Note: the PDK is modified. The flow below ran on IHP SG13G2 with a modified .lib file, in which the cells' delays, pin capacitances and power were randomly rescaled. The results are therefore not those of the original IHP SG13G2. The other PDK files (.lef, .gds, wire RC) are unchanged.

File: config.mk
export PLATFORM = ihp-sg13g2
export DESIGN_NAME = if_fetch_unit_flat
export DESIGN_NICKNAME = d
export VERILOG_FILES = /design/src/rtl/simplerisc_pkg.sv /design/src/rtl/if_fetch_unit_if.sv /design/src/rtl/if_out_buf.sv /design/src/rtl/if_fetch_unit.sv /design/src/flat_wrapper.sv
export SDC_FILE = /design/constraint.sdc
export NUM_CORES = 1
export LEC_CHECK = 0
export BUFFER_PORTS_ARGS = -buffer_cell sg13g2_buf_1
export CAP_MARGIN = 0
export CORE_ASPECT_RATIO = 0.75
export CORE_MARGIN = 22
export CORE_UTILIZATION = 30
export CTS_CLUSTER_DIAMETER = 120
export DETAILED_ROUTE_END_ITERATION = 7
export LIB_FILES = /design/modified/sg13g2_stdcell_typ_1p20V_25C.lib
export SETUP_SLACK_MARGIN = 0.2
export SLEW_MARGIN = 10
export SYNTH_ARGS = -nofsm -noshare
export SYNTH_HDL_FRONTEND = slang
export SYNTH_SLANG_ARGS = --single-unit
File: constraint.sdc
create_clock -name clk -period 1.8 [get_ports clk]
set_clock_uncertainty 0.1 [all_clocks]
set_input_delay 0.27 -clock clk [delete_from_list [all_inputs] [get_ports clk]]
set_output_delay 0.27 -clock clk [all_outputs]
set_load 0.02 [all_outputs]
File: src/rtl/simplerisc_pkg.sv
// rtl/simplerisc_pkg.sv - shared SimpleRISC widths, nop encoding and fetch-state type
//
// Purpose : common definitions for the instruction-fetch slice.
// Contents: INST_W, ADDR_W, NOP_INST, fetch_state_t, pc_incr().
package simplerisc_pkg;

  localparam int INST_W = 32;
  localparam int ADDR_W = 32;

  localparam logic [INST_W-1:0] NOP_INST = 32'h6800_0000;

  typedef enum logic [1:0] {
    S_REQ   = 2'd0,  // drive a request at pc
    S_WAIT  = 2'd1,  // request accepted, awaiting its response
    S_HOLD  = 2'd2,  // instruction held while downstream is stalled
    S_DRAIN = 2'd3   // swallow the response of a squashed request
  } fetch_state_t;

  // Sequential fetch address; wraps naturally at 2^32.
  function automatic logic [ADDR_W-1:0] pc_incr(input logic [ADDR_W-1:0] pc);
    return pc + ADDR_W'(4);
  endfunction

endpackage

File: src/rtl/if_fetch_unit_if.sv
// rtl/if_fetch_unit_if.sv - instruction-memory request/response channel
//
// Purpose : groups the imem request and response handshake signals.
// Signals : req_valid/req_addr/req_ready  request channel
//           rsp_valid/rsp_data            response channel (no back-pressure)
// Modports: master = fetch unit, slave = instruction memory.
interface if_fetch_unit_if;

  logic        req_valid;
  logic [31:0] req_addr;
  logic        req_ready;
  logic        rsp_valid;
  logic [31:0] rsp_data;

  modport master (
    output req_valid,
    output req_addr,
    input  req_ready,
    input  rsp_valid,
    input  rsp_data
  );

  modport slave (
    input  req_valid,
    input  req_addr,
    output req_ready,
    output rsp_valid,
    output rsp_data
  );

endinterface

File: src/rtl/if_out_buf.sv
// rtl/if_out_buf.sv - one-entry instruction/pc output buffer
//
// Purpose : holds the instruction presented to the IF/OF pipe register.
// Ports   : clk, rst_n               clock, async active-low reset
//           load, load_inst, load_pc write a new entry
//           consume                 entry taken downstream
//           flush                   branch squash (wins over load)
//           inst, pc, valid         buffered entry; inst is NOP_WORD when empty
module if_out_buf
  import simplerisc_pkg::*;
#(
  parameter logic [INST_W-1:0] NOP_WORD = NOP_INST
) (
  input  logic              clk,
  input  logic              rst_n,
  input  logic              load,
  input  logic [INST_W-1:0] load_inst,
  input  logic [ADDR_W-1:0] load_pc,
  input  logic              consume,
  input  logic              flush,
  output logic [INST_W-1:0] inst,
  output logic [ADDR_W-1:0] pc,
  output logic              valid
);

  logic [INST_W-1:0] inst_q;
  logic [ADDR_W-1:0] pc_q;
  logic              valid_q;

  // pc_q is deliberately left untouched by flush/consume so pc_IF keeps
  // its last value while the buffer is empty.
  always_ff @(posedge clk or negedge rst_n) begin
    if (!rst_n) begin
      inst_q  <= NOP_WORD;
      pc_q    <= '0;
      valid_q <= 1'b0;
    end else if (flush) begin
      valid_q <= 1'b0;
    end else if (load) begin
      inst_q  <= load_inst;
      pc_q    <= load_pc;
      valid_q <= 1'b1;
    end else if (consume) begin
      valid_q <= 1'b0;
    end
  end

  assign inst  = valid_q ? inst_q : NOP_WORD;
  assign pc    = pc_q;
  assign valid = valid_q;

endmodule

File: src/rtl/if_fetch_unit.sv
// rtl/if_fetch_unit.sv - SimpleRISC instruction fetch unit, one outstanding request
//
// Purpose : fetches sequential instructions, redirects on branch, holds on stall.
// Ports   : clk, rst_n            clock, async active-low reset
//           stall                 downstream not taking inst_IF this cycle
//           branch_taken/pc       redirect from EX (highest priority)
//           imem                  instruction-memory channel (master side)
//           inst_IF/pc_IF/valid_IF instruction to the IF/OF pipe register
module if_fetch_unit #(
  parameter logic [31:0] RESET_PC = 32'h0000_0000,
  parameter logic [31:0] NOP_INST = simplerisc_pkg::NOP_INST
) (
  input  logic                  clk,
  input  logic                  rst_n,
  input  logic                  stall,
  input  logic                  branch_taken,
  input  logic [31:0]           branch_pc,
  if_fetch_unit_if.master       imem,
  output logic [31:0]           inst_IF,
  output logic [31:0]           pc_IF,
  output logic                  valid_IF
);

  import simplerisc_pkg::*;

  fetch_state_t      state_q, state_d;
  logic [ADDR_W-1:0] pc_q, pc_d;
  logic              req_valid;
  logic              buf_load;
  logic              buf_consume;
  logic              buf_valid;

  always_ff @(posedge clk or negedge rst_n) begin
    if (!rst_n) begin
      state_q <= S_REQ;
      pc_q    <= RESET_PC;
    end else begin
      state_q <= state_d;
      pc_q    <= pc_d;
    end
  end

  always_comb begin
    state_d   = state_q;
    pc_d      = pc_q;
    req_valid = 1'b0;
    buf_load  = 1'b0;

    unique case (state_q)
      S_REQ: begin
        // Do not fetch while an unconsumed instruction is stuck behind a
        // stall: its response would have nowhere to go.
        req_valid = !(buf_valid && stall);
        if (branch_taken) begin
          pc_d    = branch_pc;
          state_d = (req_valid && imem.req_ready) ? S_DRAIN : S_REQ;
        end else if (req_valid && imem.req_ready) begin
          state_d = S_WAIT;
        end
      end
      S_WAIT: begin
        if (branch_taken) begin
          pc_d    = branch_pc;
          state_d = imem.rsp_valid ? S_REQ : S_DRAIN;
        end else if (imem.rsp_valid) begin
          buf_load = 1'b1;
          pc_d     = pc_incr(pc_q);
          state_d  = stall ? S_HOLD : S_REQ;
        end
      end
      S_HOLD: begin
        if (branch_taken) begin
          pc_d    = branch_pc;
          state_d = S_REQ;
        end else if (!stall) begin
          state_d = S_REQ;
        end
      end
      S_DRAIN: begin
        if (branch_taken) begin
          pc_d = branch_pc;
        end
        if (imem.rsp_valid) begin
          state_d = S_REQ;
        end
      end
      default: begin
        state_d = S_REQ;
      end
    endcase
  end

  assign buf_consume = buf_valid && !stall;

  // Request is masked during reset because the reset state is S_REQ.
  assign imem.req_valid = req_valid && rst_n;
  assign imem.req_addr  = pc_q;

  if_out_buf #(
    .NOP_WORD (NOP_INST)
  ) u_out_buf (
    .clk       (clk),
    .rst_n     (rst_n),
    .load      (buf_load),
    .load_inst (imem.rsp_data),
    .load_pc   (pc_q),
    .consume   (buf_consume),
    .flush     (branch_taken),
    .inst      (inst_IF),
    .pc        (pc_IF),
    .valid     (buf_valid)
  );

  assign valid_IF = buf_valid;

endmodule

File: src/flat_wrapper.sv
// flat-port wrapper written by rule: the top's interface ports become plain ports
module if_fetch_unit_flat import simplerisc_pkg::*;
#(
  parameter logic [31:0] RESET_PC = 32'h0000_0000,
  parameter logic [31:0] NOP_INST = simplerisc_pkg::NOP_INST
)
  (clk, rst_n, stall, branch_taken, branch_pc, inst_IF, pc_IF, valid_IF, imem_req_valid, imem_req_addr, imem_req_ready, imem_rsp_valid, imem_rsp_data);
  if_fetch_unit_if imem_i ();
  input  logic clk;
  input  logic rst_n;
  input  logic stall;
  input  logic branch_taken;
  input  logic [31:0] branch_pc;
  output logic [31:0] inst_IF;
  output logic [31:0] pc_IF;
  output logic valid_IF;
  output wire logic [$bits(imem_i.req_valid)-1:0] imem_req_valid;
  output wire logic [$bits(imem_i.req_addr)-1:0] imem_req_addr;
  input wire logic [$bits(imem_i.req_ready)-1:0] imem_req_ready;
  input wire logic [$bits(imem_i.rsp_valid)-1:0] imem_rsp_valid;
  input wire logic [$bits(imem_i.rsp_data)-1:0] imem_rsp_data;
  assign imem_req_valid = imem_i.req_valid;
  assign imem_req_addr = imem_i.req_addr;
  assign imem_i.req_ready = imem_req_ready;
  assign imem_i.rsp_valid = imem_rsp_valid;
  assign imem_i.rsp_data = imem_rsp_data;
  if_fetch_unit #(.RESET_PC(RESET_PC), .NOP_INST(NOP_INST)) u_core (.clk(clk), .rst_n(rst_n), .stall(stall), .branch_taken(branch_taken), .branch_pc(branch_pc), .imem(imem_i), .inst_IF(inst_IF), .pc_IF(pc_IF), .valid_IF(valid_IF));
endmodule
File: ihp-sg13g2_excerpts/config.mk
# Excerpt of ihp-sg13g2/config.mk
# The design's config.mk overrides what is set with ?=.
export DONT_USE_CELLS += \
sg13g2_lgcp_1 \
sg13g2_sighold \
sg13g2_slgcp_1 \
sg13g2_dfrbp_2
export CORE_MARGIN ?= 17.5
export PLACE_DENSITY ?= 0.65
export MIN_ROUTING_LAYER    ?= Metal2
export MAX_ROUTING_LAYER    ?= Metal5
File: ihp-sg13g2_excerpts/tech.lef
# Excerpt of ihp-sg13g2/lef/sg13g2_tech.lef
LAYER Metal1
  TYPE ROUTING ;
  DIRECTION HORIZONTAL ;
  PITCH 0.42 ;
  WIDTH 0.16 ;
END Metal1
LAYER Metal2
  TYPE ROUTING ;
  DIRECTION VERTICAL ;
  PITCH 0.48 ;
  WIDTH 0.20 ;
END Metal2
LAYER Metal3
  TYPE ROUTING ;
  DIRECTION HORIZONTAL ;
  PITCH 0.42 ;
  WIDTH 0.20 ;
END Metal3
LAYER Metal4
  TYPE ROUTING ;
  DIRECTION VERTICAL ;
  PITCH 0.48 ;
  WIDTH 0.20 ;
END Metal4
LAYER Metal5
  TYPE ROUTING ;
  DIRECTION HORIZONTAL ;
  PITCH 0.42 ;
  WIDTH 0.20 ;
END Metal5
# Excerpt of ihp-sg13g2/lef/sg13g2_stdcell.lef
SITE CoreSite
  CLASS CORE ;
  SIZE 0.48 BY 3.78 ;
END CoreSite
File: ihp-sg13g2_excerpts/setRC.tcl
# Excerpt of ihp-sg13g2/setRC.tcl
# Resistance in kohm and capacitance in pF, per um of wire. Final timing uses extracted values instead.
set_layer_rc -layer Metal2 -resistance 2.53519E-03 -capacitance 1.69121E-04
set_layer_rc -layer Metal3 -resistance 1.54329E-03 -capacitance 1.82832E-04
set_layer_rc -layer Metal4 -resistance 6.31424E-04 -capacitance 1.66454E-04
set_layer_rc -layer Metal5 -resistance 6.84051E-04 -capacitance 8.57431E-05
set_wire_rc -signal -resistance 2.07259E-03 -capacitance 1.73072E-04
set_wire_rc -clock -resistance 2.48603E-03 -capacitance 1.44812E-04
File: ihp-sg13g2_excerpts/modified/cells.lib
/* modified .lib (not the original values) */
/* Excerpt of the modified library that the flow read. Cells: for some kinds of gate, the type with
   the most total area after synthesis of the first run. Some cells of the worst setup path after
   synthesis of the first run are included. Delay tables are given for some arcs of that path, cut
   to the rows and columns near its slews and loads. Where several tables fit an arc's edges, the
   slowest sets its delay; tables that set no delay on this path are left out. Further tables are
   examples, with their first few index points only. Everything else is left out. */
/* /design/modified/sg13g2_stdcell_typ_1p20V_25C.lib (modified) */
library (sg13g2_stdcell_typ_1p20V_25C) {
  delay_model : table_lookup;
  capacitive_load_unit (1,pf);
  leakage_power_unit : "1pW";
  time_unit : "1ns";
  voltage_unit : "1V";
  nom_voltage : 1.2;
  power_lut_template (POWER_7x7ds1) {
    variable_1 : input_transition_time;
    variable_2 : total_output_net_capacitance;
  }
  lu_table_template (TIMING_DELAY_7x7ds1) {
    variable_1 : input_net_transition;
    variable_2 : total_output_net_capacitance;
  }
  power_lut_template (passive_POWER_7x1ds1) {
    variable_1 : input_transition_time;
  }
  cell (sg13g2_a221oi_1) {
    area : 14.5152;
    cell_leakage_power : 91.5565;
    pin (Y) {
      direction : "output";
      function : "!((A1*A2)+(B1*B2)+C1)";
      timing () {
        related_pin : "B2";
        timing_sense : negative_unate;
        timing_type : combinational;
        when : "(A1 * !A2 * B1 * !C1)";
        cell_rise (TIMING_DELAY_7x7ds1) {
          index_1 ("0.0966, 0.174");
          index_2 ("0.001, 0.0234, 0.039");
          values ( \
            "0.145806, 0.361221, 0.508438", \
            "0.168513, 0.389845, 0.537241" \
          );
        }
      }
    }
    pin (A1) {
      direction : "input";
      capacitance : 0.00338187;
    }
    pin (A2) {
      direction : "input";
      capacitance : 0.00342282;
    }
    pin (B1) {
      direction : "input";
      capacitance : 0.00333396;
    }
    pin (B2) {
      direction : "input";
      capacitance : 0.00344347;
    }
    pin (C1) {
      direction : "input";
      capacitance : 0.00325573;
    }
  }
  cell (sg13g2_and2_1) {
    area : 9.072;
    cell_leakage_power : 149.995;
    pin (X) {
      direction : "output";
      function : "(A*B)";
      timing () {
        related_pin : "A";
        timing_sense : positive_unate;
        timing_type : combinational;
        cell_rise (TIMING_DELAY_7x7ds1) {
          index_1 ("0.0186, 0.0966");
          index_2 ("0.001, 0.0234");
          values ( \
            "0.0510491, 0.104013", \
            "0.0758351, 0.129549" \
          );
        }
      }
      internal_power () {
        related_pin : "B";
        rise_power (POWER_7x7ds1) {
          index_1 ("0.0186, 0.0966, 0.174");
          index_2 ("0.001, 0.0234");
          values ( \
            "0.0104891, 0.0110293", \
            "0.0101582, 0.0106418", \
            "0.0100979, 0.010501" \
          );
        }
      }
    }
    pin (A) {
      direction : "input";
      capacitance : 0.00216118;
    }
    pin (B) {
      direction : "input";
      capacitance : 0.0021557;
    }
  }
  cell (sg13g2_buf_1) {
    area : 7.2576;
    cell_leakage_power : 107.007;
    pin (X) {
      direction : "output";
      function : "A";
    }
    pin (A) {
      direction : "input";
      capacitance : 0.00196915;
    }
  }
  cell (sg13g2_buf_2) {
    area : 9.072;
    pin (X) {
      direction : "output";
      function : "A";
      timing () {
        related_pin : "A";
        timing_sense : positive_unate;
        timing_type : combinational;
        cell_fall (TIMING_DELAY_7x7ds1) {
          index_1 ("0.0186, 0.0966");
          index_2 ("0.001, 0.0468, 0.078");
          values ( \
            "0.0634896, 0.127471, 0.164014", \
            "0.101222, 0.166555, 0.203187" \
          );
        }
      }
    }
    pin (A) {
      direction : "input";
      capacitance : 0.00227876;
    }
  }
  cell (sg13g2_dfrbpq_1) {
    area : 48.9888;
    cell_leakage_power : 433.939;
    pin (Q) {
      direction : "output";
      function : "IQ";
      timing () {
        related_pin : "CLK";
        timing_sense : non_unate;
        timing_type : rising_edge;
        cell_rise (TIMING_DELAY_7x7ds1) {
          index_1 ("0.0186, 0.0966");
          index_2 ("0.0234, 0.039");
          values ( \
            "0.241496, 0.28871", \
            "0.283075, 0.330416" \
          );
        }
      }
    }
    pin (CLK) {
      direction : "input";
      capacitance : 0.00290816;
      internal_power () {
        rise_power (passive_POWER_7x1ds1) {
          index_1 ("0.0186, 0.0966, 0.174");
          values ( \
            "0.0128143, 0.0123662, 0.0123968" \
          );
        }
      }
    }
    pin (D) {
      direction : "input";
      capacitance : 0.0014906;
    }
    pin (RESET_B) {
      direction : "input";
      capacitance : 0.00534099;
    }
    ff (IQ,IQN) {
      clear : "RESET_B'";
      clocked_on : "CLK";
      next_state : "D";
    }
  }
  cell (sg13g2_inv_1) {
    area : 5.4432;
    cell_leakage_power : 63.0032;
    pin (Y) {
      direction : "output";
      function : "!(A)";
      timing () {
        related_pin : "A";
        timing_sense : negative_unate;
        timing_type : combinational;
        cell_rise (TIMING_DELAY_7x7ds1) {
          index_1 ("0.0186, 0.0966, 0.174");
          index_2 ("0.001, 0.0234, 0.039");
          values ( \
            "0.0263228, 0.108668, 0.164015", \
            "0.0509868, 0.163045, 0.220598", \
            "0.0633079, 0.206118, 0.270383" \
          );
        }
      }
    }
    pin (A) {
      direction : "input";
      capacitance : 0.00249468;
    }
  }
  cell (sg13g2_mux2_1) {
    area : 18.144;
    cell_leakage_power : 150.267;
    pin (X) {
      direction : "output";
      function : "(!S*A0)+(S*A1)";
      timing () {
        related_pin : "A0";
        timing_sense : positive_unate;
        timing_type : combinational;
        cell_rise (TIMING_DELAY_7x7ds1) {
          index_1 ("0.0186, 0.0966");
          index_2 ("0.001, 0.0234, 0.039");
          values ( \
            "0.0839835, 0.159055, 0.206242", \
            "0.121735, 0.19716, 0.24445" \
          );
        }
      }
      internal_power () {
        related_pin : "S";
        rise_power (POWER_7x7ds1) {
          index_1 ("0.0186, 0.0966, 0.174");
          index_2 ("0.001, 0.0234");
          values ( \
            "0.011346, 0.0118217", \
            "0.0112318, 0.0116834", \
            "0.0111928, 0.0115559" \
          );
        }
      }
    }
    pin (A0) {
      direction : "input";
      capacitance : 0.00264152;
    }
    pin (A1) {
      direction : "input";
      capacitance : 0.00274038;
    }
    pin (S) {
      direction : "input";
      capacitance : 0.00479779;
    }
  }
  cell (sg13g2_nand2_1) {
    area : 7.2576;
    cell_leakage_power : 69.0588;
    pin (Y) {
      direction : "output";
      function : "!(A*B)";
    }
    pin (A) {
      direction : "input";
      capacitance : 0.00317452;
    }
    pin (B) {
      direction : "input";
      capacitance : 0.00327593;
    }
  }
  cell (sg13g2_nand4_1) {
    area : 10.8864;
    pin (Y) {
      direction : "output";
      function : "!(A*B*C*D)";
      timing () {
        related_pin : "D";
        timing_sense : negative_unate;
        timing_type : combinational;
        cell_fall (TIMING_DELAY_7x7ds1) {
          index_1 ("0.0186, 0.0966");
          index_2 ("0.001, 0.0234");
          values ( \
            "0.119457, 0.375682", \
            "0.156663, 0.417578" \
          );
        }
      }
    }
    pin (A) {
      direction : "input";
      capacitance : 0.00315813;
    }
    pin (B) {
      direction : "input";
      capacitance : 0.00331137;
    }
    pin (C) {
      direction : "input";
      capacitance : 0.00333198;
    }
    pin (D) {
      direction : "input";
      capacitance : 0.00329927;
    }
  }
  cell (sg13g2_nor3_1) {
    area : 9.072;
    cell_leakage_power : 62.7555;
    pin (Y) {
      direction : "output";
      function : "!(A+B+C)";
      timing () {
        related_pin : "B";
        timing_sense : negative_unate;
        timing_type : combinational;
        cell_rise (TIMING_DELAY_7x7ds1) {
          index_1 ("0.0186, 0.0966, 0.174");
          index_2 ("0.001, 0.0234, 0.039");
          values ( \
            "0.0877344, 0.332303, 0.500523", \
            "0.118674, 0.36764, 0.536312", \
            "0.13828, 0.399914, 0.568686" \
          );
        }
      }
    }
    pin (A) {
      direction : "input";
      capacitance : 0.00258944;
    }
    pin (B) {
      direction : "input";
      capacitance : 0.00259914;
    }
    pin (C) {
      direction : "input";
      capacitance : 0.00249293;
    }
  }
  cell (sg13g2_o21ai_1) {
    area : 9.072;
    cell_leakage_power : 143.103;
    pin (Y) {
      direction : "output";
      function : "!((A1+A2)*B1)";
      timing () {
        related_pin : "A1";
        timing_sense : negative_unate;
        timing_type : combinational;
        cell_rise (TIMING_DELAY_7x7ds1) {
          index_1 ("0.0186, 0.0966");
          index_2 ("0.001, 0.0234, 0.039");
          values ( \
            "0.0929097, 0.310842, 0.460068", \
            "0.132534, 0.355884, 0.505504" \
          );
        }
      }
    }
    pin (A1) {
      direction : "input";
      capacitance : 0.00313554;
    }
    pin (A2) {
      direction : "input";
      capacitance : 0.00310676;
    }
    pin (B1) {
      direction : "input";
      capacitance : 0.00298496;
    }
  }
  cell (sg13g2_or3_1) {
    area : 12.7008;
    cell_leakage_power : 89.0038;
    pin (X) {
      direction : "output";
      function : "(A+B+C)";
      timing () {
        related_pin : "C";
        timing_sense : positive_unate;
        timing_type : combinational;
        cell_fall (TIMING_DELAY_7x7ds1) {
          index_1 ("0.174, 0.3294, 0.6408");
          index_2 ("0.001, 0.0234");
          values ( \
            "0.15779, 0.231401", \
            "0.191411, 0.267129", \
            "0.237934, 0.31978" \
          );
        }
      }
    }
    pin (A) {
      direction : "input";
      capacitance : 0.00230886;
    }
    pin (B) {
      direction : "input";
      capacitance : 0.00224959;
    }
    pin (C) {
      direction : "input";
      capacitance : 0.00213874;
    }
  }
  cell (sg13g2_xnor2_1) {
    area : 14.5152;
    cell_leakage_power : 159.709;
    pin (Y) {
      direction : "output";
      function : "!(A^B)";
      timing () {
        related_pin : "A";
        timing_sense : non_unate;
        timing_type : combinational;
        cell_rise (TIMING_DELAY_7x7ds1) {
          index_1 ("0.0186, 0.0966");
          index_2 ("0.001, 0.0234");
          values ( \
            "0.0614676, 0.210649", \
            "0.0925897, 0.246999" \
          );
        }
      }
    }
    pin (A) {
      direction : "input";
      capacitance : 0.00612775;
    }
    pin (B) {
      direction : "input";
      capacitance : 0.00554626;
    }
  }
}
(results with the modified .lib)
Cells and area after synthesis of the first run, for the excerpt's cell types
{ "synth_cell_usage": {"columns": ["lib_cell", "n", "total_area_um2"], "rows": [
  ["dfrbpq_1", 99, 4849.9],
  ["mux2_1", 66, 1197.5],
  ["and2_1", 36, 326.6],
  ["nand2_1", 36, 261.3],
  ["o21ai_1", 25, 226.8],
  ["buf_1", 30, 217.7],
  ["xnor2_1", 15, 217.7],
  ["a221oi_1", 7, 101.6],
  ["inv_1", 16, 87.1],
  ["nor3_1", 9, 81.6],
  ["nand4_1", 7, 76.2],
  ["or3_1", 1, 12.7],
  ["buf_2", 1, 9.1],
  ["types not in the excerpt (16)", 65, 733.0],
  ["total", 413, 8398.9]
]} }

Cell delays on the worst setup path before layout of the first run
OpenSTA, ideal clock, no wires.
{ "synth_launch": {"path_kind": "register to register", "launch_clk_at_ns": 0.0000} }
{ "synth_arcs": {"columns": ["lib_cell", "pins", "edges", "in_slew_ns", "fanout", "output_load_pF", "arc_delay_ns"], "rows": [
  ["dfrbpq_1", "CLK to Q", "rise to rise", 0.0000, 2, 0.0276, 0.2442],
  ["buf_8", "A to X", "rise to rise", 0.1306, 5, 0.0181, 0.1158],
  ["nand4_1", "D to Y", "rise to fall", 0.0291, 2, 0.0067, 0.1898],
  ["or3_1", "C to X", "fall to fall", 0.1787, 1, 0.0022, 0.1629],
  ["buf_2", "A to X", "fall to fall", 0.0336, 9, 0.0233, 0.1020],
  ["nor3_1", "B to Y", "fall to rise", 0.0503, 2, 0.0090, 0.1880],
  ["nand3_1", "C to Y", "rise to fall", 0.1909, 1, 0.0034, 0.1708],
  ["a221oi_1", "B2 to Y", "fall to rise", 0.1007, 1, 0.0015, 0.1516]
]} }
{ "synth_capture": {"arrival_ns": 1.3252, "required_ns": 1.5458, "slack_ns": 0.2206} }

(results with the modified .lib)
==> impl_metrics.ini, run 1 <==
[place]
gp_congestion = 0.550
place_inst = 608
hpwl_um = 16600
dp_slack_ns = 0.00284
placed_cell_area_mm2 = 0.00979
port_buffers = 167

[die]
tap_cells = 0
die_y_um = 189
num_rows = 38
initial_core_util_pct = 30.3
dieArea_mm2 = 0.0448
die_w_um = 237
pin_count = 168
coreArea_mm2 = 0.0277

[power]
p_per_area_mw_per_mm2 = 836
vdd_drop_max_mv = 11.0
pwr-share-clk_pct = 27.9
p_leak_nw = 1160
p_comb_share_pct = 18.0
power_mw = 9.16
p_sw_mw = 1.71
seqPwrFrac_pct = 54.1
p_int_mw = 7.45
power.switching_fraction_pct = 18.7

[logic_synthesis]
syn_area_per_cell_um2 = 20.3
netlist_area_mm2 = 0.00840
synth_simple_gate_area_share_pct = 14.5
ys.warnings.count = 1
synth_cell_types = 29
syn_nets = 483
synth_compound_gate_area_share_pct = 5.03
seq_area_frac_synth_pct = 57.7
synth_seq_cells = 99
synth_xor_area_share_pct = 3.80
muxShareOfSynthArea_pct = 14.3
synth_cells = 413
synth_comb_area_leader = simple AND/OR/NAND/NOR gates

[global_routing]
grt_pass1_vias = 4070
grt_usage_pct = 6.01
grt_pass1_wl_um = 29700
grt_max_degree = 17
grt_antenna_before_repair = 0
grt_overflow = 0

[clocking]
clock_sink_count = 99
numCtsBuffers = 17
clock_latency_ns = 0.29
cts.path.max_buffers = 2
clkTransAtPathRegs_ns = 0.03
cts-root-buf = buf_8
cts_tree = built
htree_levels = 4

[detailed_routing]
wl_metal2_um = 10300
drtIter0Drc = 116
wl_metal4_um = 164
ant_nets = 0
dr_wl_metal3_um = 9600
wirelength_um = 20100
vias = 3691
avgRoutedWirePerCell_um = 30.7
drc = 0
via_per_inst = 5.64
highest_layer = Metal4
dr.pass1.iters = 4

[timing]
tns_ns = 0
drv_slew = 0
fin_crit_ns = 1.53
grt_setup_unrepaired = true
slew_headroom_pct = 90.1
timing.hold.ws_ns = 0.0219
fin_ws_ns = 0.267
fanout_violations = 1
tightest_slew_ns = 0.248
hold_violations = 0
setup_viol = 0
fmax_ghz = 0.652
min_period_over_period_pct = 85.2

[final_layout]
drive_above_1_share_pct = 10.7
layout_commonest_cell = buf_1
final_cell_mix = buf_1 (227), dfrbpq_1 (91), mux2_1 (66)
design_area_mm2 = 0.0110
antenna_cells = 0
instances_no_fill = 654
finalNetCount = 713
postLayoutCoreUtil_pct = 39.5
area_growth_pct = 30.4

[worst_setup_path]
arrival_ns = 1.58
required_ns = 1.85
r2r-start = u_core.state_q[1]
crit_fanout = 6
r2r_slack_ns = 0.27
path_class = register to register
worstSetupStartpointType = register
crit_path_end_kind = register
r2r-end = u_core.imem.req_addr[28]
ff2ff_path_depth = 7

[worst_hold_path]
holdPathEnd = u_core.u_out_buf.inst_q[27]
holdPathStages = 2
hp-start = imem_rsp_data[27]
hp-class = input pin to register

[status]
failed_checks = max-fanout violations
status = finished, violations left

[job]
max_cap_viol_count = 0
## power by group through the flow
stage	Combinational [mW]	Clock (mW)	Sequential, mW
final	1.65	2.55	4.96
after CTS	1.66	2.59	4.97
after detailed placement	1.66	0	4.99
after global routing	1.79	2.68	5.03
after global placement	1.64	0	4.97
after floorplan	0.871	0	5.14
## worst max path at each step
stage | slack, ns | cells after the start | endpoint | start
3_5_place_dp | 0.003 | 7 | u_core.u_out_buf.pc[18] | imem_rsp_valid
4_1_cts | 0.17 | 6 | u_core.imem.req_addr[29] | u_core.imem.req_addr[11]
3_3_place_gp | 0.03 | 7 | u_core.u_out_buf.pc[19] | imem_rsp_valid
2_1_floorplan | 0.22 | 7 | u_core.imem.req_addr[26] | u_core.imem.req_addr[12]
6_report | 0.27 | 7 | u_core.imem.req_addr[28] | u_core.state_q[1]
5_1_grt | 0.17 | 7 | u_core.imem.req_addr[28] | u_core.state_q[1]
## final cells by class
| type | instances | area (µm²) |
|---|---|---|
| inverter | 16 | 87.1 |
| sequential | 99 | 4860 |
| fill | 1726 | 16800 |
| multi-input combinational | 263 | 3240 |
| clock buffer | 30 | 938 |
| timing repair buffer | 246 | 1830 |
## critical path: stages (launching register included)
cell and delay, ns:
dfrbpq_2 0.21, nand3b_1 0.16, buf_2 0.15, or3_2 0.22
buf_1 0.12, nor4_2 0.19, xnor2_1 0.13, o21ai_1 0.12
## flip-flops by register name, indices dropped and copies added (netlist names)
register and flops:
u_core.imem.req_addr 32, u_core.u_out_buf.valid 1, u_core.u_out_buf.pc 32, u_core.state_q 2, u_core.u_out_buf.inst_q 32
## cell usage after synthesis (all sizes together)
library cell	n	area (µm²)
nor4	5	65.3
inv	16	87.1
nand2b	2	18.1
nand4	7	76.2
nand3	10	90.7
nor3	10	98.0
a221oi	7	102
a21o	1	12.7
a21oi	9	81.6
nor2b	2	18.1
o21ai	25	227
mux2	66	1200
or3	1	12.7
nor2	11	79.8
and4	6	87.1
buf	35	303
nand3b	2	25.4
and3	4	50.8
xor2	7	102
or2	1	9.07
xnor2	15	218
nand2	36	261
dfrbpq	99	4850
and2	36	327
## layer usage
layer	track usage, %	vias up
Metal1	-	1957
Metal2	13.7	1685
Metal3	10.6	49
Metal4	0	0
Metal5	0	-
## kinds of logic (layout without fill, tap and decap cells)
group,after synthesis,after routing
XOR/XNOR,22,22
flip-flops,99,99
AO/OA/AOI/OAI,42,42
AND/OR/NAND/NOR,133,133
buffers and inverters,51,292
multiplexers,66,66
## repair_timing
| item | CTS | global route |
|---|---|---|
| resized for setup | 7 | 18 |
| endpoints found under the setup margin | 57 | 34 |
| setup buffers | 4 | 12 |
| pin swaps | 2 | 10 |
| endpoints found under the hold margin | 0 | 0 |
| hold buffers | 0 | 0 |
(Power assumes the default switching activity.)
==> run 2: changes to the inputs <==
--- a/config.mk
+++ b/config.mk
@@ -10,6 +10,7 @@
 export CORE_ASPECT_RATIO = 0.75
 export CORE_MARGIN = 22
 export CORE_UTILIZATION = 30
+export CTS_BUF_LIST = sg13g2_buf_16
 export CTS_CLUSTER_DIAMETER = 120
 export DETAILED_ROUTE_END_ITERATION = 7
 export LIB_FILES = /design/modified/sg13g2_stdcell_typ_1p20V_25C.lib
(results with the modified .lib)
==> impl_metrics.ini, run 2 (synthesis results as in run 1) <==
[final_layout]
drive_above_1_share_pct = 9.47
area_growth_pct = 29.6
fill_cells = 1731
antenna_cells = 0
final_cell_mix = buf_1 (228), dfrbpq_1 (88), mux2_1 (66)
finalNetCount = 714
design_area_mm2 = 0.0109
instances_no_fill = 655
postLayoutCoreUtil_pct = 39.3
layout_commonest_cell = buf_1

[status]
failed_checks = max-fanout violations
status = finished, violations left

[worst_hold_path]
hp-start = imem_rsp_data[27]
hp-class = input pin to register
holdPathStages = 2
holdPathEnd = u_core.u_out_buf.inst_q[27]

[timing]
fmax_ghz = 0.650
timing.hold.ws_ns = 0.0999
setup_viol = 0
fin_crit_ns = 1.54
fanout_violations = 1
grt_setup_unrepaired = true
fin_ws_ns = 0.262
min_period_over_period_pct = 85.5
drv_slew = 0
slew_headroom_pct = 90.1
tns_ns = 0
tightest_slew_ns = 0.248
hold_violations = 0

[worst_setup_path]
r2r_slack_ns = 0.26
arrival_ns = 1.50
crit_fanout = 6
ff2ff_path_depth = 7
r2r-start = u_core.state_q[1]
path_class = register to register
crit_path_end_kind = register
required_ns = 1.77
slowest_delay_ns = 0.22
path_cells = nand3b_1 > buf_2 > or3_2 > buf_1 > nor4_2 > xnor2_1 > o21ai_1
crit_slowest_cell = or3_2
worstSetupStartpointType = register
r2r-end = u_core.imem.req_addr[28]

[clocking]
clock_sink_count = 99
postCtsHoldBufs = 0
cts_tree = built
cts-root-buf = buf_16
clkTransAtPathRegs_ns = 0.03
clock_latency_ns = 0.21
htree_levels = 4
numCtsBuffers = 17
cts.path.max_buffers = 2

[die]
pin_count = 168
die_y_um = 189
num_rows = 38
tap_cells = 0
coreArea_mm2 = 0.0277
die_w_um = 237
initial_core_util_pct = 30.3
dieArea_mm2 = 0.0448

[detailed_routing]
drtIter0Drc = 134
wl_metal4_um = 184
avgRoutedWirePerCell_um = 30.7
wl_metal2_um = 10300
dr_wl_metal3_um = 9660
wirelength_um = 20100
dr.pass1.iters = 4
ant_nets = 0
via_per_inst = 5.62
drc = 0
vias = 3684

[place]
gp_congestion = 0.550
place_inst = 608
hpwl_um = 16600
port_buffers = 167
dp_slack_ns = 0.00284
placed_cell_area_mm2 = 0.00979

[power]
power_mw = 8.91
p_per_area_mw_per_mm2 = 819
p_leak_nw = 1160
vdd_drop_max_mv = 11.1

[global_routing]
grt_pass1_vias = 4079
grt_max_degree = 17
grt_pass1_wl_um = 29800
grt_antenna_before_repair = 0
grt_usage_pct = 6.04
grt_overflow = 0

[job]
max_cap_viol_count = 0
run 2: routing by layer:
| layer | GRT usage, % | vias to the layer above | share of wire (%) |
|---|---|---|---|
| Metal1 | - | 1961 | - |
| Metal2 | 13.6 | 1687 | 51 |
| Metal3 | 10.8 | 36 | 48 |
| Metal4 | 0 | 0 | 0.91 |
| Metal5 | 0 | - | 0 |
run 2: how the worst max path moves through the flow:
stage                     cells past startpoint                        to                startpoint
after floorplan                               7  u_core.imem.req_addr[26]  u_core.imem.req_addr[12]
after global placement                        7   u_core.u_out_buf.pc[19]            imem_rsp_valid
after detailed placement                      7   u_core.u_out_buf.pc[18]            imem_rsp_valid
after CTS                                     6  u_core.imem.req_addr[29]  u_core.imem.req_addr[11]
after global routing                          7  u_core.imem.req_addr[28]         u_core.state_q[1]
final                                         7  u_core.imem.req_addr[28]         u_core.state_q[1]
run 2: critical path: cells and delay by family (launching register included):
kind	cells	cell delay (ns)
AOI/OAI and AO/OA	1	0.12
xor gates and xnor gates	1	0.13
buffers and inverters	2	0.27
DFF	1	0.20
and+or+nand+nor	3	0.57
run 2: cell type report:
type	instances	area (µm²)	share of cell area [%]
clock buffer	17	771	7.08
clock inverter	13	70.8	0.650
inverter	16	87.1	0.800
sequential	99	4870	44.7
timing repair buffer	247	1840	16.9
multi-input combinational	263	3250	29.8
run 2: report_power, final:
group	internal (mW)	switching [mW]	total (mW)
clock network	1.65	0.651	2.30
logic	0.879	0.770	1.65
registers	4.69	0.278	4.97
total	7.21	1.70	8.91
run 2: repair_timing:
item | 4_1_cts | 5_1_grt
setup buffers | 4 | 13
setup endpoints to repair | 48 | 37
pin swaps | 2 | 11
resized for setup | 6 | 24
==> run 3: changes to the inputs <==
--- a/config.mk
+++ b/config.mk
@@ -12,6 +12,7 @@
 export CORE_UTILIZATION = 30
 export CTS_BUF_LIST = sg13g2_buf_16
 export CTS_CLUSTER_DIAMETER = 120
+export CTS_CLUSTER_SIZE = 4
 export DETAILED_ROUTE_END_ITERATION = 7
 export LIB_FILES = /design/modified/sg13g2_stdcell_typ_1p20V_25C.lib
 export SETUP_SLACK_MARGIN = 0.2
==> constraint.sdc (replaced) <==
create_clock -name clk -period 1.8 [get_ports clk]
set_clock_uncertainty 0.1 [all_clocks]
set_input_delay 0.27 -clock clk [delete_from_list [all_inputs] [get_ports clk]]
set_output_delay 0.27 -clock clk [all_outputs]
set_load 0.01 [all_outputs]
(results with the modified .lib)
==> impl_metrics.ini, run 3 (synthesis results as in run 1) <==
[die]
dieArea_mm2 = 0.0448
pin_count = 168
num_rows = 38
die_y_um = 189
coreArea_mm2 = 0.0277
initial_core_util_pct = 30.3
tap_cells = 0
die_w_um = 237

[final_layout]
final_cell_mix = buf_1 (224), dfrbpq_1 (93), mux2_1 (66)
area_growth_pct = 28.8
drive_above_1_share_pct = 8.29
finalNetCount = 710
instances_no_fill = 651
fill_cells = 1714
layout_commonest_cell = buf_1
antenna_cells = 0

[power]
power.switching_fraction_pct = 17.5
p_leak_nw = 1170
p_int_mw = 7.20
pwr-share-clk_pct = 26.5
p_per_area_mw_per_mm2 = 807
p_comb_share_pct = 16.7
p_sw_mw = 1.53
vdd_drop_max_mv = 6.30
seqPwrFrac_pct = 56.9
power_mw = 8.73

[global_routing]
grt_usage_pct = 6.15
grt_antenna_before_repair = 0
grt_pass1_wl_um = 30300
grt_overflow = 0
grt_max_degree = 17
grt_pass1_vias = 4030

[place]
hpwl_um = 16800
port_buffers = 167
place_inst = 609
gp_congestion = 0.553

[clocking]
clock_latency_ns = 0.22
htree_levels = 4
cts-root-buf = buf_16
clkTransAtPathRegs_ns = 0.03
numCtsBuffers = 17
postCtsHoldBufs = 0
cts_tree = built
clock_sink_count = 99
cts.path.max_buffers = 2

[timing]
grt_setup_unrepaired = true
drv_slew = 0
fin_crit_ns = 1.54
min_period_over_period_pct = 85.4
setup_viol = 0
tightest_slew_ns = 0.270
fmax_ghz = 0.650
slew_headroom_pct = 89.2
fanout_violations = 1
hold_violations = 0

[detailed_routing]
dr.pass1.iters = 4
via_per_inst = 5.63
wirelength_um = 20600
ant_nets = 0
avgRoutedWirePerCell_um = 31.7
vias = 3662
drtIter0Drc = 142
drc = 0

[worst_setup_path]
ff2ff_path_depth = 7
required_ns = 1.77
path_class = register to register
worstSetupStartpointType = register
crit_fanout = 7
crit_path_end_kind = register
arrival_ns = 1.51

[status]
status = finished, violations left
failed_checks = max-fanout violations

[job]
max_cap_viol_count = 0

[worst_hold_path]
hp-class = input pin to register
holdPathStages = 2
run 3: power groups by stage:
stage	registers [mW]	clock network, mW	logic (mW)
6_report	4.97	2.31	1.46
5_1_grt	5.05	2.44	1.59
4_1_cts	4.98	2.36	1.47
3_5_place_dp	4.99	0	1.47
3_3_place_gp	4.98	0	1.44
2_1_floorplan	4.99	0	0.842
run 3: layout make-up:
cell class	count	area [µm²]	share of cell area, %
clock buffers	17	771	7.13
inverters	16	87.1	0.805
clock inverters	13	70.8	0.654
repair buffers	243	1800	16.7
multi-input cells	263	3230	29.8
flip-flops and latches	99	4860	44.9
run 3: timing repair:
item | CTS | global route
gates resized for setup | 5 | 18
endpoints found under the hold margin | 0 | 0
pin swaps | 1 | 11
setup endpoints to repair | 49 | 60
setup buffers | 3 | 9
run 3: through the flow:
step | area (µm²) | hold slack (ns) | setup TNS [ns] | worst slack [ns] | utilization, %
after global placement | 9790 | 0.234 | -0.144 | -0.0130 | 35.3
after detailed placement | 9790 | 0.235 | -0.276 | -0.0251 | 35.3
after global routing | 10800 | 0.0912 | 0 | 0.139 | 39.0
final | 10800 | 0.110 | 0 | 0.262 | 39.0
after floorplan | 8400 | 0.224 | 0 | 0.272 | -
after CTS | 10700 | 0.0875 | 0 | 0.201 | 38.6
run 3: worst max-delay path, stage by stage (launching register included):
cell	delay, ns
dfrbpq_2	0.20
nand3b_1	0.18
buf_2	0.15
or3_2	0.22
buf_1	0.10
nor4_2	0.18
xnor2_1	0.15
o21ai_1	0.11
run 3: metal layers:
metal	vias to the layer above	wire length [µm]	GRT usage [%]
Metal5	-	0	0
Metal4	0	187	0
Metal3	44	9750	10.6
Metal2	1661	10700	14.3
Metal1	1957	-	-
run 3: path summary, 6_finish.rpt:
path | start | end | slack, ns
min in group asynchronous | rst_n | u_core.imem.req_addr[11] | 0.44
max in group asynchronous | rst_n | u_core.imem.req_addr[19] | 0.76
worst max-delay path | u_core.state_q[1] | u_core.imem.req_addr[31] | 0.26
worst min register to register | u_core.u_out_buf.pc[4] | u_core.u_out_buf.pc[4] | 0.24
worst max register to register | u_core.state_q[1] | u_core.imem.req_addr[31] | 0.26
worst min-delay path | imem_rsp_data[27] | u_core.u_out_buf.inst_q[27] | 0.11
